`config.mk`:
```
export PLATFORM = asap7
export DESIGN_NAME = delay_path_prober
export DESIGN_NICKNAME = d
export VERILOG_FILES = /design/src/rtl/spy_delay_pkg.sv /design/src/rtl/path_capture_ff.sv /design/src/rtl/delay_path_prober.sv
export SDC_FILE = /design/constraint.sdc
export NUM_CORES = 1
export LEC_CHECK = 0
export ABC_CLOCK_PERIOD_IN_PS = 555
export BUFFER_PORTS_ARGS = -buffer_cell BUFx2_ASAP7_75t_R
export CAP_MARGIN = 5
export CORE_UTILIZATION = 45
export CORNER = TC
export CTS_CLUSTER_SIZE = 10
export DETAILED_ROUTE_END_ITERATION = 7
export GPL_ROUTABILITY_DRIVEN = 0
export PLACE_DENSITY = 0.66
export SLEW_MARGIN = 20
export SYNTH_ARGS = -nofsm -noshare
export SYNTH_HDL_FRONTEND = slang
export SYNTH_HIERARCHICAL = 1
export SYNTH_MINIMUM_KEEP_SIZE = 0
export SYNTH_SLANG_ARGS = --single-unit
```
`constraint.sdc`:
```
# times in ps, capacitances in fF
create_clock -name clk -period 555 [get_ports clk]
set_input_delay 27.75 -clock clk [delete_from_list [all_inputs] [get_ports clk]]
set_output_delay 27.75 -clock clk [all_outputs]
set_load 3 [all_outputs]
```
`src/rtl/spy_delay_pkg.sv`:
```
// spy_delay_pkg: shared FSM states and parameter defaults for the spy delay-path prober and path wrapper
package spy_delay_pkg;
  localparam int CNT_W_DEF = 16;
  localparam int DLY_W_DEF = 4;
  localparam bit PATH_INVERTS_DEF = 1'b0;
  typedef enum logic [2:0] {S_IDLE, S_LAUNCH, S_WAIT, S_CAPTURE, S_SETTLE, S_DONE} state_t;
endpackage

```
`src/rtl/path_capture_ff.sv`:
```
// path_capture_ff: raw capture flop for the delay-path output, kept apart so it can be placed and constrained alone
module path_capture_ff (
  input  logic clk,
  input  logic rst,
  input  logic i_en,
  input  logic i_d,
  output logic o_q
);
  (* keep = 1 *) logic r_q;
  always_ff @(posedge clk or posedge rst)
    if (rst) r_q <= 1'b0;
    else if (i_en) r_q <= i_d;
  assign o_q = r_q;
endmodule

```
`src/rtl/delay_path_prober.sv`:
```
// delay_path_prober: launches transitions into a delay path, captures its output a set number of edges later
// and counts trials whose captured value differs from the settled expectation.
module delay_path_prober
  import spy_delay_pkg::*;
#(
  parameter int CNT_W         = CNT_W_DEF,
  parameter int DLY_W         = DLY_W_DEF,
  parameter int SETTLE_CYCLES = 8,
  parameter bit PATH_INVERTS  = PATH_INVERTS_DEF
) (
  input  logic             clk,
  input  logic             rst,
  input  logic             start,
  input  logic [CNT_W-1:0] trialCount,
  input  logic [DLY_W-1:0] captureDelay,
  output logic             pathInput,
  input  logic             pathResult,
  output logic             busy,
  output logic             done,
  output logic [CNT_W-1:0] errorCount,
  output logic             lastSample
);
  localparam int SW = $clog2(SETTLE_CYCLES + 1);
  state_t           r_state;
  logic [CNT_W-1:0] r_trials;
  logic [DLY_W-1:0] r_cap_dly;
  logic [DLY_W-1:0] r_dly;
  logic [SW-1:0]    r_set;
  logic             r_chk;
  logic             w_cap_en;
  assign w_cap_en = r_state == S_CAPTURE;
  path_capture_ff u_cap (
    .clk (clk),
    .rst (rst),
    .i_en(w_cap_en),
    .i_d (pathResult),
    .o_q (lastSample)
  );
  always_ff @(posedge clk or posedge rst)
    if (rst) begin
      r_state    <= S_IDLE;
      r_trials   <= '0;
      r_cap_dly  <= '0;
      r_dly      <= '0;
      r_set      <= '0;
      r_chk      <= 1'b0;
      pathInput  <= 1'b0;
      busy       <= 1'b0;
      done       <= 1'b0;
      errorCount <= '0;
    end else begin
      done  <= 1'b0;
      r_chk <= 1'b0;
      // compare the edge after capture, against the value launched this trial
      if (r_chk && lastSample != (pathInput ^ PATH_INVERTS) && errorCount != '1)
        errorCount <= errorCount + 1'b1;
      case (r_state)
        S_IDLE:
          if (start) begin
            r_trials   <= trialCount;
            r_cap_dly  <= captureDelay;
            errorCount <= '0;
            busy       <= 1'b1;
            r_state    <= trialCount == '0 ? S_DONE : S_LAUNCH;
          end
        S_LAUNCH: begin
          pathInput <= ~pathInput;
          r_dly     <= r_cap_dly == '0 ? '0 : r_cap_dly - 1'b1;
          r_state   <= S_WAIT;
        end
        S_WAIT:
          if (r_dly == '0) r_state <= S_CAPTURE;
          else r_dly <= r_dly - 1'b1;
        S_CAPTURE: begin
          r_chk    <= 1'b1;
          r_trials <= r_trials - 1'b1;
          r_set    <= SW'(SETTLE_CYCLES - 1);
          r_state  <= S_SETTLE;
        end
        S_SETTLE:
          if (r_set == '0) r_state <= r_trials != '0 ? S_LAUNCH : S_DONE;
          else r_set <= r_set - 1'b1;
        S_DONE: begin
          done    <= 1'b1;
          busy    <= 1'b0;
          r_state <= S_IDLE;
        end
        default: r_state <= S_IDLE;
      endcase
    end
endmodule

```
* After elaboration in Yosys (flattened, before gate mapping)
Cells that the tools add are included. W data, S select, Z words.
Cells by class: add/subtract/negate cells 5, eq/ne operators 12, mux-type cells 20, bitwise gates (word level) 1, reductions and logical operators 18
Operators by type and width (count):
- $mux W16 | 4
- $pmux W16 S2 | 1
- $add A16 B1 Y16 const B | 1
- $logic_not A16 Y1 | 1
- $ne A16 B16 Y1 const B | 1
- $pmux W4 S2 | 2
- $reduce_bool A16 Y1 | 1
- $sub A16 B1 Y16 const B | 1
- $mux W3 | 5
- $pmux W3 S5 | 1
- $logic_not A4 Y1 | 3
- $mux W4 | 3
- $sub A4 B1 Y4 const B | 3
- $ne A2 B2 Y1 const B | 5
- $reduce_and A2 Y1 | 5
- $reduce_bool A2 Y1 | 4
- $eq A3 B2 Y1 const B | 2
- $eq A3 B3 Y1 const B | 2
- $eq A3 B1 Y1 const B | 1
- $logic_not A3 Y1 | 1
- $mux W1 | 3
- $reduce_and A3 Y1 | 1
- $logic_and A1 B1 Y1 | 2
- $pmux W1 S2 | 1
- other kinds (2) | 2
Word-level totals: register bits 52, input port bits 24

* Depth between registers and ports, before layout
Gate-level depths: netlist of run 1.
word-level depth 6, gate-level depth with buffers 6, mapped depth without buffers 6

* Modules after synthesis
The synthesis of run 1 kept the hierarchy.
By module, submodules not included:
- delay_path_prober | times used 1, cells each 309, area an instance 43.157 um2
- path_capture_ff | times used 1, cells each 7, area an instance 0.773 um2

* Worst setup path before layout of run 1
OpenSTA, ideal clock, no wires.
kind reg-to-reg, start point register u_cap.r_q (netlist: u_cap/o_q), end point register errorCount[12], setup time 19.7 ps, arrival time 276.5 ps, setup slack 258.8 ps, stages on the path, launching flop included 7, period minus slack after synthesis 296.2 ps, path through DFFASRHQNx1 -> INVx1 -> XOR2x2 -> OR4x2 -> OR5x1 -> NAND2x1 -> OA211x2
Between the ends: cells in the longest elaborated chain, start to end 6
Ends and longest elaborated chain:
- from (decl) | line path_capture_ff.sv:9 | (* keep = 1 *) logic r_q;
- from (signal assigned) | line path_capture_ff.sv:12 | else if (i_en) r_q <= i_d;
- $ne A1 B1 Y1 * | line delay_path_prober.sv:55 | if (r_chk && lastSample != (pathInput ^ PATH_INVERTS) && errorCount != '1)
- $logic_and A1 B1 Y1 * (2 in a row) | line delay_path_prober.sv:55
- $mux W16 * | line delay_path_prober.sv:55
- $mux W16 | line delay_path_prober.sv:59 | if (start) begin
- $mux W16 * | line delay_path_prober.sv:57 | case (r_state)
- to (signal assigned) | line delay_path_prober.sv:56 | errorCount <= errorCount + 1'b1;
- to (decl) | line delay_path_prober.sv:20 | output logic [CNT_W-1:0] errorCount,
Every way passes the cells marked *; elsewhere a longest branch is shown, timed or not. A chain may end at the register's enable or synchronous reset.

* Worst setup path in the final report of run 1
start point register r_state[2], end point register r_trials[14]
Between the ends: cells in the longest elaborated chain, start to end 3, elaborated cells on any way between the ends 6, classes of those cells eq/ne: 2; mux: 1; reduce/logical: 3
Ends and longest elaborated chain:
- from (decl) | line delay_path_prober.sv:24 | state_t r_state;
- from (signal assigned) | line delay_path_prober.sv:64 | r_state <= trialCount == '0 ? S_DONE : S_LAUNCH;
- from (signal assigned) | line delay_path_prober.sv:81 | if (r_set == '0) r_state <= r_trials != '0 ? S_LAUNCH : S_DONE;
- $eq A3 B2 Y1 / $logic_not A3 Y1 (equally long branches) | line delay_path_prober.sv:57
- $reduce_bool A2 Y1 (no source line) / $ne A2 B2 Y1 (equally long branches)
- $reduce_and A2 Y1 (no source line)
- to (signal assigned) | line delay_path_prober.sv:60 | r_trials <= trialCount;
- to (signal assigned) | line delay_path_prober.sv:76 | r_trials <= r_trials - 1'b1;
- to (decl) | line delay_path_prober.sv:25 | logic [CNT_W-1:0] r_trials;
Parallel ways exist; a longest one is shown, timed or not.

==> metrics, run 1 <==
clock buffer count from CTS=5; data arrival time of the critical path=about 430 ps; die footprint=about 140 um2; worst supply voltage drop on vdd=0.00100 V; Ant. Diodes=0; DRC violations left=0; sum of buffers and inverters on the critical path=2; Clock Skew=7.17 ps; critical path endpoint category=flop; setup slack on the worst flop-to-flop path=187 ps; overall fraction of global-route tracks in use=0.0746; number of buffers inserted by post-CTS setup repair=0; number of placement rows=36; vias in the first global route=3083; run status=finished clean; crit start category=flop; root buffer cell=BUFx2_ASAP7_75t_R; kind of cell adding the most delay to the critical path=simple AND/OR/NAND/NOR gates; sum of negative setup slack=0 ps; power per cell area=2520 mW/mm2; Longest Clk Path Bufs=2; Resized cells post-CTS=0; grt ovf=0; die span in y=11.9 um; first drt pass iteration count=3; top-level port count=44; effective utilization at floorplan=0.459; Synth warnings=33; post-synthesis average cell area=0.139 um2; launch point of the worst path=r_state[2]; standby leakage power=0.0425 uW; number of nets with antenna violations after detailed routing=0; Post-CTS Hold Fix Bufs=26; unrepaired setup endpoints after global routing=false; min-delay worst type=in2reg; total via count after detailed routing=3303; clock latency of the later-clocked register in the worst-skew pair=60 ps; wire length of the first global-routing pass=about 1.4 mm; number of I/O port buffers=43; post-route fraction of the period consumed by the critical path=0.663; Final Net Count=458; reg2reg path depth=6; termination of the worst setup path=r_trials[14]; Core Footprint=95.5 um2; average routed wire per standard cell=1.63 um; max frequency=2.72 GHz; total length of routed wires=826 um; worst setup path category=reg2reg; worst flop-to-flop path startpoint=r_state[2]; Final Setup Violations=0; count of maximum capacitance violations=0; floorplan die width=roughly 12 um; post-layout min period=368 ps; detailed-route vias per instance=6.51; clock sink count=52; Max transition margin=0.306; HPWL Detailed=just under 600 um; logic depth of the worst path, buffers included=6; synthesized area=43.9 um2; max-slew violation count=0; actual transition at the worst max-transition pin=roughly 220 ps; required time at the worst-slack endpoint=roughly 610 ps; worst-path cell chain=INVx1 -> OR3x1 -> BUFx3 -> NAND2x1 -> OAI21x1 -> AO222x2; slowest stage cell, crit path=NAND2x1_ASAP7_75t_R; crit-path max cell delay=~90 ps; H-tree levels=2; clock slew at the register clock pins of the worst setup and hold paths=51 ps; synthesized netlist cell count=315; area delta synth->final=21.6%; pin count of the biggest net entering global routing=52; end of the worst register-to-register path=r_trials[14]; final hold viol count=0; Final Util=0.558; detailed router's first-iteration violation count=92; biggest fanout along the worst timing path=16; fraction of final layout cells with drive strength greater than 1=0.317; clock tree from TritonCTS=done
[worst min path at each step]
stage                     cells past startpoint           start  slack (ps)      endpoint
final                                         4   trialCount[2]           4   r_trials[2]
after floorplan                               1             rst          10     u_cap/o_q
after global placement                        2             rst          30     u_cap/o_q
after detailed placement                      2             rst          30     u_cap/o_q
after CTS                                     3  trialCount[12]           2  r_trials[12]
after global routing                          3  trialCount[12]         0.9  r_trials[12]
[per-stage QoR]
step	cells	hold slack (ps)	power [uW]	instance area (um2)	setup slack, ps
finish	507	3.81	134	53.3	187
global route	507	0.870	139	53.3	173
CTS	506	1.99	136	53.2	190
detailed placement	472	30.1	84.2	50.7	195
global placement	472	30.1	84.2	50.7	198
floorplan	365	10.1	79.4	46.0	261
[power by group]
group	internal (uW)	switching (uW)	total [uW]	leakage [uW]
clock	13.2	36.5	49.7	0.000639
combinational	6.14	8.36	14.5	0.0337
sequential	69.2	0.946	70.2	0.00821
total	88.5	45.8	134	0.0425
[layout make-up]
cell class | count | area [um2]
multi-input combinational | 200 | 21.1
fill | 499 | 42.2
clock inverter | 2 | 0.190
clock buffer | 6 | 0.437
tap | 72 | 2.10
tie | 52 | 2.27
sequential | 52 | 19.7
inverter | 51 | 2.25
timing repair buffer | 72 | 5.28
[flip-flops by register name, indices dropped and copies added, names as in the netlist]
name        cells
errorCount     16
r_trials       16
r_cap_dly       4
r_dly           4
r_set           4
r_state         3
busy            1
done            1
pathInput       1
r_chk           1
u_cap/o_q       1
[cells in the final DEF, fill, tap and decap left out, drive strengths merged, types with 9 or more instances in the layout]
master / n
AND3: 23
AO21: 24
INV: 53
AND2: 20
OAI21: 17
DFFASRHQN: 52
OA211: 9
TIEHI: 52
BUF: 78
NAND2: 14
OR3: 16
[worst reg2reg max path, stage by stage, from the launching register on]
cell and delay [ps]:
DFFASRHQNx1_ASAP7_75t_R 81, INVx1_ASAP7_75t_R 27, OR3x1_ASAP7_75t_R 48, BUFx3_ASAP7_75t_R 46, NAND2x1_ASAP7_75t_R 92, OAI21x1_ASAP7_75t_R 29, AO222x2_ASAP7_75t_R 45
[per-layer routing]
| metal | wire length, um | up-vias | global-route usage |
|---|---|---|---|
| M7 | 0 | - | 0 |
| M6 | 0 | 0 | 0 |
| M5 | 25 | 0 | 0.0196 |
| M4 | 69 | 26 | 0.0218 |
| M3 | 403 | 157 | 0.149 |
| M2 | 328 | 1831 | 0.175 |
| M1 | - | 1289 | - |
(Power assumes the default switching activity.)
==> inputs of run 2 (changes only) <==
--- a/config.mk
+++ b/config.mk
@@ -5,7 +5,7 @@
 export SDC_FILE = /design/constraint.sdc
 export NUM_CORES = 1
 export LEC_CHECK = 0
-export ABC_CLOCK_PERIOD_IN_PS = 555
+export ABC_CLOCK_PERIOD_IN_PS = 370
 export BUFFER_PORTS_ARGS = -buffer_cell BUFx2_ASAP7_75t_R
 export CAP_MARGIN = 5
 export CORE_UTILIZATION = 45
==> constraint.sdc (replaced) <==
# times in ps, capacitances in fF
create_clock -name clk -period 370 [get_ports clk]
set_input_delay 18.5 -clock clk [delete_from_list [all_inputs] [get_ports clk]]
set_output_delay 18.5 -clock clk [all_outputs]
set_load 3 [all_outputs]
==> run 2 against run 1 <==
Compared with the run above:
- combinational power rose by 66%
- cell area increased by 2.0%
- sequential cell count unchanged
- sequential power grew 50%
- critical path type unchanged
- critical endpoint is now errorCount[12]
==> metrics, run 2 (same netlist as run 1, synthesis figures left out) <==
run status=finished clean; overall fraction of global-route tracks in use=0.0760; die span in y=around 12 um; number of I/O port buffers=43; DRC violations left=0; number of buffers inserted by post-CTS setup repair=0; slowest stage cell, crit path=DFFASRHQNx1_ASAP7_75t_R; number of placement rows=36; post-layout min period=313 ps; fill cell count=approximately 500; Final Setup Violations=0; area delta synth->final=24.0%; footprint of the flip-flops and latches=19.7 um2; largest registers=errorCount: 16 flops, r_trials: 16 flops; Cells after DPL=roughly 470; logic depth of the worst path, buffers included=5; final non-filler cell total=521; die footprint=141 um2; detailed-route vias per instance=6.47; data arrival time of the critical path=358 ps; actual transition at the worst max-transition pin=225 ps; Ant. Diodes=0; count of maximum capacitance violations=0; multi-input logic area=21.1 um2; worst supply voltage drop on vdd=0.00168 V; H-tree levels=2; clock tree from TritonCTS=done; standby leakage power=0.0437 uW; share of power burned in registers=0.513; min-delay worst type=in2reg; kind of cell adding the most delay to the critical path=simple AND/OR/NAND/NOR gates; leading cell type in the layout, fill and taps excluded=BUFx2_ASAP7_75t_R; highest-count cells in the layout ignoring fill and taps=BUFx2_ASAP7_75t_R, DFFASRHQNx1_ASAP7_75t_R, TIEHIx1_ASAP7_75t_R; crit start category=flop; clock buffer count from CTS=5; worst-path cell chain=OR5x1 -> OR4x2 -> OR5x1 -> NAND2x1 -> OA211x2; internal power=134 uW; total via count after detailed routing=3369; total length of routed wires=854 um; HPWL Detailed=601 um; Max transition margin=0.296; worst setup path category=reg2reg; max-slew violation count=0; clock slew at the register clock pins of the worst setup and hold paths=51 ps; post-layout total power=205 uW; unrepaired setup endpoints after global routing=false; Post-CTS Hold Fix Bufs=38; Resized cells post-CTS=0; grt ovf=0; wire length of the first global-routing pass=1.41 mm; detailed router's first-iteration violation count=107; required time at the worst-slack endpoint=approximately 420 ps; crit-path max cell delay=89 ps; root buffer cell=BUFx2_ASAP7_75t_R; biggest fanout along the worst timing path=7; Cells on Worst Hold Path=4; floorplan die width=11.9 um; switching power as a share of total power=0.345; max frequency=about 3.2 GHz; average routed wire per standard cell=1.64 um; critical path endpoint category=flop; Comb pwr share=0.117; reg2reg path depth=5; final hold viol count=0; power per cell area=3770 mW/mm2; Final Net Count=472; top-level port count=44; post-route fraction of the period consumed by the critical path=0.845; clock latency of the later-clocked register in the worst-skew pair=around 60 ps; Final Util=0.569; Clock Skew=around 7.6 ps; clock sink count=between 50 and 60; clock power share=0.370; number of nets with antenna violations after detailed routing=0; vias in the first global route=3171; fraction of final layout cells with drive strength greater than 1=0.339; sum of buffers and inverters on the critical path=0; Core Footprint=95.5 um2; sum of negative setup slack=0 ps; most frequent cell on the critical path=OR5x1_ASAP7_75t_R; Net Switching=70.7 uW; pin count of the biggest net entering global routing=52; Longest Clk Path Bufs=2; first drt pass iteration count=3; post-route worst hold slack=3.08 ps; effective utilization at floorplan=0.459
==> run 2: cell types whose count changed in the layout (fill, tap and decap cells not counted), sizes merged <==
| cell | previous run | this run |
|---|---|---|
| BUF | 78 | 92 |
==> run 2: area by class of cell <==
type | instances | area share
well taps | 72 | 0.0386
clock buffers | 6 | 0.00805
repair buffers | 86 | 0.116
clock inverters | 2 | 0.00349
tie cells | 52 | 0.0418
inverters | 51 | 0.0413
flip-flops and latches | 52 | 0.363
multi-input cells | 200 | 0.388
==> run 2: metrics by stage <==
| step | area, um2 | setup slack (ps) |
|---|---|---|
| 2_1_floorplan | 46.0 | 76.4 |
| 3_3_place_gp | 50.9 | 69.1 |
| 3_5_place_dp | 50.9 | 64.2 |
| 4_1_cts | 54.3 | 56.4 |
| 5_1_grt | 54.4 | 48.3 |
| 6_report | 54.4 | 57.3 |
==> run 2: path summary, 6_finish.rpt <==
path	start	to	slack (ps)
setup / recovery	errorCount[0]	errorCount[12]	57
hold / removal	trialCount[13]	r_trials[13]	3
setup reg to reg	errorCount[0]	errorCount[12]	57
hold reg to reg	busy	busy	57
max in group asynchronous	rst	r_trials[14]	283
min in group asynchronous	rst	u_cap/o_q	17
==> run 2: layer usage <==
layer	wire length, um	track usage	vias up
M7	0	0	-
M6	0	0	0
M5	32	0.0202	0
M4	71	0.0206	27
M3	414	0.154	162
M2	336	0.177	1863
M1	-	-	1317
==> run 2: power groups by stage <==
stage | clock (uW) | combinational [uW] | sequential [uW]
2_1_floorplan | 0 | 9.86 | 109
3_3_place_gp | 0 | 17.0 | 109
3_5_place_dp | 0 | 17.0 | 109
4_1_cts | 77.5 | 23.7 | 105
5_1_grt | 82.0 | 25.5 | 105
6_report | 76.0 | 24.0 | 105
==> run 2: tightest hold or removal path: cells and delay by family <==
kind	cells	cell delay, ps
buffers and inverters	2	33
AOI/OAI and AO/OA	2	36
